<file path="src/rtl/mixer_pipe_pkg.sv">
// Shared fixed-point formats, saturation limits and bus types for the
// pipelined LO mixer.
package mixer_pipe_pkg;

  localparam int FIXDT_24_WIDTH      = 24;
  localparam int FIXDT_24_FRAC_WIDTH = 16;
  localparam int MIXER_MAX_CH        = 8;

  localparam logic signed [FIXDT_24_WIDTH-1:0] FIXDT_24_MAX = 24'sh7fffff;
  localparam logic signed [FIXDT_24_WIDTH-1:0] FIXDT_24_MIN = 24'sh800000;

  typedef logic signed [FIXDT_24_WIDTH-1:0] fixdt_24_t;
  typedef logic [MIXER_MAX_CH-1:0][FIXDT_24_WIDTH-1:0] ch_bus_t;

endpackage

</file>
<file path="src/rtl/mixer_pipe_fix_round_sat.sv">
// Combinational rescale of a full-width signed product back to the data
// format: optional round-half-up, arithmetic shift, then saturation.
module fix_round_sat
  import mixer_pipe_pkg::*;
#(
  parameter int W = FIXDT_24_WIDTH,
  parameter int F = FIXDT_24_FRAC_WIDTH
) (
  input  logic signed [2*W-1:0] prod,
  input  logic                  round_en,
  output logic [W-1:0]          res,
  output logic                  ovf,
  output logic                  unf
);

  // One guard bit above the product so the rounding add cannot wrap.
  localparam logic signed [2*W:0] R_MAX = {{(W+2){1'b0}}, {(W-1){1'b1}}};
  localparam logic signed [2*W:0] R_MIN = {{(W+2){1'b1}}, {(W-1){1'b0}}};
  localparam logic signed [2*W:0] HALF  = {{(2*W+1-F){1'b0}}, 1'b1, {(F-1){1'b0}}};

  logic signed [2*W:0] ext_s;
  logic signed [2*W:0] rnd_s;
  logic signed [2*W:0] shr_s;

  // Round, rescale and clamp to the representable range.
  always_comb begin
    ext_s = {prod[2*W-1], prod};
    if (round_en) begin
      rnd_s = ext_s + HALF;
    end else begin
      rnd_s = ext_s;
    end
    shr_s = rnd_s >>> F;
    if (shr_s > R_MAX) begin
      res = {1'b0, {(W-1){1'b1}}};
      ovf = 1'b1;
      unf = 1'b0;
    end else if (shr_s < R_MIN) begin
      res = {1'b1, {(W-1){1'b0}}};
      ovf = 1'b0;
      unf = 1'b1;
    end else begin
      res = shr_s[W-1:0];
      ovf = 1'b0;
      unf = 1'b0;
    end
  end

endmodule

</file>
<file path="src/rtl/mixer_pipe.sv">
// Two-stage multi-channel fixed-point mixer: shared sample times per-channel
// LO, with round/saturate, sticky overflow flags and a saturation counter.
module mixer_pipe
  import mixer_pipe_pkg::*;
#(
  parameter int DATA_WIDTH      = FIXDT_24_WIDTH,
  parameter int DATA_FRAC_WIDTH = FIXDT_24_FRAC_WIDTH,
  parameter int NUM_CH          = 2,
  parameter int CNT_WIDTH       = 16
) (
  input  logic                         clk,
  input  logic                         rst,
  input  logic                         in_valid,
  output logic                         in_ready,
  input  logic [DATA_WIDTH-1:0]        in_sample,
  input  logic [NUM_CH*DATA_WIDTH-1:0] in_lo,
  input  logic                         round_en,
  output logic                         out_valid,
  input  logic                         out_ready,
  output logic [NUM_CH*DATA_WIDTH-1:0] out_data,
  input  logic                         clr_flags,
  output logic [NUM_CH-1:0]            ovf_sticky,
  output logic [NUM_CH-1:0]            unf_sticky,
  output logic [CNT_WIDTH-1:0]         sat_count
);

  localparam int PW = 2 * DATA_WIDTH;
  localparam logic [CNT_WIDTH-1:0] CNT_MAX = {CNT_WIDTH{1'b1}};
  localparam logic [CNT_WIDTH-1:0] CNT_ONE = {{(CNT_WIDTH-1){1'b0}}, 1'b1};

  logic                          adv_s;
  logic signed [PW-1:0]          prod_s [NUM_CH];
  logic [NUM_CH*DATA_WIDTH-1:0]  res_s;
  logic [NUM_CH-1:0]             ovf_s;
  logic [NUM_CH-1:0]             unf_s;
  logic [NUM_CH-1:0]             ev_ovf_s;
  logic [NUM_CH-1:0]             ev_unf_s;
  logic                          sat_ev_s;

  logic                          s1_valid_r;
  logic                          s1_round_r;
  logic signed [PW-1:0]          s1_prod_r [NUM_CH];
  logic                          out_valid_r;
  logic [NUM_CH*DATA_WIDTH-1:0]  out_data_r;
  logic [NUM_CH-1:0]             ovf_r;
  logic [NUM_CH-1:0]             unf_r;
  logic [CNT_WIDTH-1:0]          cnt_r;

  assign adv_s    = !out_valid_r || out_ready;
  assign in_ready = adv_s;

  genvar k;
  generate
    for (k = 0; k < NUM_CH; k++) begin : g_ch
      assign prod_s[k] =
        $signed({{DATA_WIDTH{in_lo[k*DATA_WIDTH+DATA_WIDTH-1]}}, in_lo[k*DATA_WIDTH +: DATA_WIDTH]}) *
        $signed({{DATA_WIDTH{in_sample[DATA_WIDTH-1]}}, in_sample});

      fix_round_sat #(
        .W (DATA_WIDTH),
        .F (DATA_FRAC_WIDTH)
      ) u_rs (
        .prod     (s1_prod_r[k]),
        .round_en (s1_round_r),
        .res      (res_s[k*DATA_WIDTH +: DATA_WIDTH]),
        .ovf      (ovf_s[k]),
        .unf      (unf_s[k])
      );
    end
  endgenerate

  // Stage 1: full-precision products and the rounding mode of the beat.
  always_ff @(posedge clk) begin
    if (rst) begin
      s1_valid_r <= 1'b0;
      s1_round_r <= 1'b0;
      for (int i = 0; i < NUM_CH; i++) begin
        s1_prod_r[i] <= {PW{1'b0}};
      end
    end else if (adv_s) begin
      s1_valid_r <= in_valid;
      if (in_valid) begin
        s1_round_r <= round_en;
        for (int i = 0; i < NUM_CH; i++) begin
          s1_prod_r[i] <= prod_s[i];
        end
      end
    end
  end

  // Stage 2: rescaled, saturated results held until downstream takes them.
  always_ff @(posedge clk) begin
    if (rst) begin
      out_valid_r <= 1'b0;
      out_data_r  <= {(NUM_CH*DATA_WIDTH){1'b0}};
    end else if (adv_s) begin
      out_valid_r <= s1_valid_r;
      if (s1_valid_r) begin
        out_data_r <= res_s;
      end
    end
  end

  // Events qualify only on the cycle a real beat enters the output stage.
  always_comb begin
    ev_ovf_s = {NUM_CH{1'b0}};
    ev_unf_s = {NUM_CH{1'b0}};
    if (adv_s && s1_valid_r) begin
      ev_ovf_s = ovf_s;
      ev_unf_s = unf_s;
    end else begin
      ev_ovf_s = {NUM_CH{1'b0}};
      ev_unf_s = {NUM_CH{1'b0}};
    end
    sat_ev_s = |(ev_ovf_s | ev_unf_s);
  end

  // Sticky flags and saturating event counter; a same-cycle event beats clear.
  always_ff @(posedge clk) begin
    if (rst) begin
      ovf_r <= {NUM_CH{1'b0}};
      unf_r <= {NUM_CH{1'b0}};
      cnt_r <= {CNT_WIDTH{1'b0}};
    end else if (clr_flags) begin
      ovf_r <= ev_ovf_s;
      unf_r <= ev_unf_s;
      cnt_r <= sat_ev_s ? CNT_ONE : {CNT_WIDTH{1'b0}};
    end else begin
      ovf_r <= ovf_r | ev_ovf_s;
      unf_r <= unf_r | ev_unf_s;
      if (sat_ev_s && (cnt_r != CNT_MAX)) begin
        cnt_r <= cnt_r + CNT_ONE;
      end
    end
  end

  assign out_valid  = out_valid_r;
  assign out_data   = out_data_r;
  assign ovf_sticky = ovf_r;
  assign unf_sticky = unf_r;
  assign sat_count  = cnt_r;

endmodule

</file>
<file path="config.mk">
export PLATFORM = asap7
export DESIGN_NAME = mixer_pipe
export DESIGN_NICKNAME = d
export VERILOG_FILES = /design/src/rtl/mixer_pipe_pkg.sv /design/src/rtl/mixer_pipe_fix_round_sat.sv /design/src/rtl/mixer_pipe.sv
export SDC_FILE = /design/constraint.sdc
export NUM_CORES = 2
export LEC_CHECK = 0
export BUFFER_PORTS_ARGS = -buffer_cell BUFx2_ASAP7_75t_R
export CORE_MARGIN = 1.2
export CORE_UTILIZATION = 40
export CORNER = BC
export CTS_BUF_LIST = BUFx4_ASAP7_75t_R BUFx8_ASAP7_75t_R
export CTS_CLUSTER_DIAMETER = 20
export DETAILED_ROUTE_END_ITERATION = 10
export GPL_ROUTABILITY_DRIVEN = 0
export SYNTH_ARGS = -nofsm -noshare
export SYNTH_HDL_FRONTEND = slang
export SYNTH_SLANG_ARGS = --single-unit
</file>
<file path="constraint.sdc">
# times in ps, capacitances in fF
create_clock -name clk -period 745 [get_ports clk]
set_clock_uncertainty 15 [all_clocks]
set_input_delay 37.25 -clock clk [delete_from_list [all_inputs] [get_ports clk]]
set_output_delay 37.25 -clock clk [all_outputs]
set_load 0.5 [all_outputs]
</file>
==> out/metrics.yaml <==
status: "complete, no violations"
grt_pass1_wl_mm: 25.1
drv_slew: 0
relSlewSlack: 0.339
place_hpwl_mm: 13.9
syn_area_um2: 684
required_ps: 766
holdBufCountCts: 4
crit_family: "adder cells"
period_minus_slack_ps: 704
ys_seq_elements: 137
final_util: 0.418
final_cell_mix: "1950 x INVx1, 1155 x AND2x2, 1097 x FAx1"
timing.final.crit_share: 0.945
reg2reg_depth: 14
synthCells: 6409
ys_seq_area_frac: 0.0584
num_vias: 47133
netlist-cell-type-count: 43
async_reset_ff_frac: 0
viasPerCell: 6.86
setup_ws_ps: 40.8
grt_util_all_layers: 0.102
wl_m2_mm: 5.64
final_cell_area_um2: 709
die_x_um: 43.8
synth_ff_type: "DFFHQNx1"
synth_top_area_frac: 0.327
clock_sinks: 137
rsz0062_at_grt: "false"
core_mm2: 0.00170
ios: 148
die_y_um: 43.8
finalHoldViolCount: 0
area_growth_pct: 3.55
ant_nets: 0
hold_start: "out_ready"
syn_nets: 7584
synth_warnings: 1
cts_setup_buffers: 0
cts_tree: "done"
cts_buffers: 17
arrival_ps: 725
rr_endpoint: "sat_count[11]"
worstReg2RegStart: "s1_round_r"
dpl_cell_area_um2: 704
firstDrtPassIters: 6
worstHoldPathType: "input port to register"
setup_violations: 0
dpl_worst_slack_ps: -12.4
die_area_mm2: 0.00192
htreeDepth: 4
num_rows: 152
drc: 0
crit_type: "input port to register"
root_buffer: "BUFx8"
first_global_vias: 46283
hold_slack_ps: 6.19
wl_m3_mm: 8.13
rrSetupSlack_ps: 253
synth_top_area_cell: "FAx1"
crit_path_max_incr_delay_ps: 75
maxCapViolCount: 0
m4_length_mm: 1.81
clkLatencyLatePin_ps: 53
start_util: 0.404
io_buffers: 147
ys_top_cells_by_area: "FAx1 33%, AND2x2 15%, INVx1 12%, XNOR2x2 6.7%, DFFHQNx1 5.8%"
crit_top_cell: "FAx1"
end_kind: "register"
avgSynthCellArea_um2: 0.107
wl_mm: 15.8
whs_path_depth: 4
slowest_stage: "FAx1"
cts_resized: 0
drt_iter0_drc: 966
cts_buffer_depth: 2
hold_end: "out_valid"
cp_max_fo: 23
timing.fmax_mhz: 1420
fin_nets: 7653
grt_max_degree: 47
drive_gt1_frac: 0.375
layout_commonest_cell: "INVx1"
grt-ovfl-total: 0
crit_path_start_kind: "input port"
clk_pin_slew_worst_paths_ps: 12
antenna_cells: 0
cp_num_buf_inv: 7
wl_per_cell_um: 2.30
worst_pin_slew_ps: 212
[tightest hold or removal path: cells and delay by family]
family          cells  cell delay [ps]
buf+inv             2               26
simple gates        1                9
compound gates      1                9
[cells by family after synthesis]
logic type      share of synthesized area
compound gates                     0.0756
fa+ha+maj                           0.354
simple gates                        0.239
flops                              0.0584
buf+inv                             0.156
xor+xnor                            0.118
[cells in the mapped netlist (2+ instances only)]
master / n
NAND3x1: 4
OR5x1: 13
AOI211x1: 5
AND4x1: 25
DFFHQNx1: 137
AND5x1: 6
INVx1: 1951
OAI21x1: 57
OA21x2: 111
MAJx2: 138
AOI221x1: 4
NAND2x1: 153
AO21x1: 90
XNOR2x2: 287
OR3x1: 82
XOR2x2: 215
OA211x2: 40
NOR3x1: 5
OA22x2: 3
OR4x1: 19
AO22x1: 12
AO32x1: 27
AO221x1: 6
FAx1: 1097
AOI22x1: 5
AND2x2: 1155
OR2x2: 98
AND3x1: 72
OAI22x1: 58
AOI21x1: 21
BUFx2: 289
AO211x2: 5
NOR2x1: 208
OR3x2: 2
[final cells by class]
type	instances	area, um^2
clock buffer	17	2.97
clock inverter	14	1.43
fill	8806	987
inverter	1952	85.4
multi-input combinational	4029	538
sequential	137	39.9
tap	381	11.1
timing repair buffer	341	30.0
[flip-flops by register name (all words and copies together), names as in the netlist]
name        count
out_data       48
sat_count      16
s1_prod_r      66
out_valid       1
s1_valid_r      1
ovf_sticky      2
s1_round_r      1
unf_sticky      2
[how the worst max path moves through the flow]
| stage | depth (start not counted) | to | slack [ps] | start |
|---|---|---|---|---|
| 4_1_cts | 25 | s1_prod_r[0][89] | 42 | in_sample[1] |
| 3_3_place_gp | 25 | s1_prod_r[0][89] | -8 | in_sample[1] |
| 2_1_floorplan | 27 | s1_prod_r[0][44] | -0.5 | in_sample[0] |
| 6_report | 27 | s1_prod_r[0][89] | 41 | in_sample[8] |
| 3_5_place_dp | 25 | s1_prod_r[0][89] | -12 | in_sample[1] |
| 5_1_grt | 25 | s1_prod_r[0][93] | 8 | in_sample[1] |
[through the flow]
| stage | std cells | setup TNS [ps] |
|---|---|---|
| 2_1_floorplan | 6409 | -0.542 |
| 3_3_place_gp | 6836 | -15.5 |
| 3_5_place_dp | 6836 | -44.7 |
| 4_1_cts | 6871 | 0 |
| 5_1_grt | 6871 | 0 |
| 6_report | 6871 | 0 |
[routing by layer]
layer  share of wire  vias to the layer above  GRT usage
M1                 -                    16052          -
M2              0.36                    28071      0.246
M3              0.51                     2805      0.216
M4              0.11                      201     0.0222
M5             0.016                        4     0.0109
M6                 0                        0          0
M7                 0                        -          0
Power is left out: the tool's default activity adds up to more than one toggle a clock period on the data nets, which glitch-free logic cannot reach.
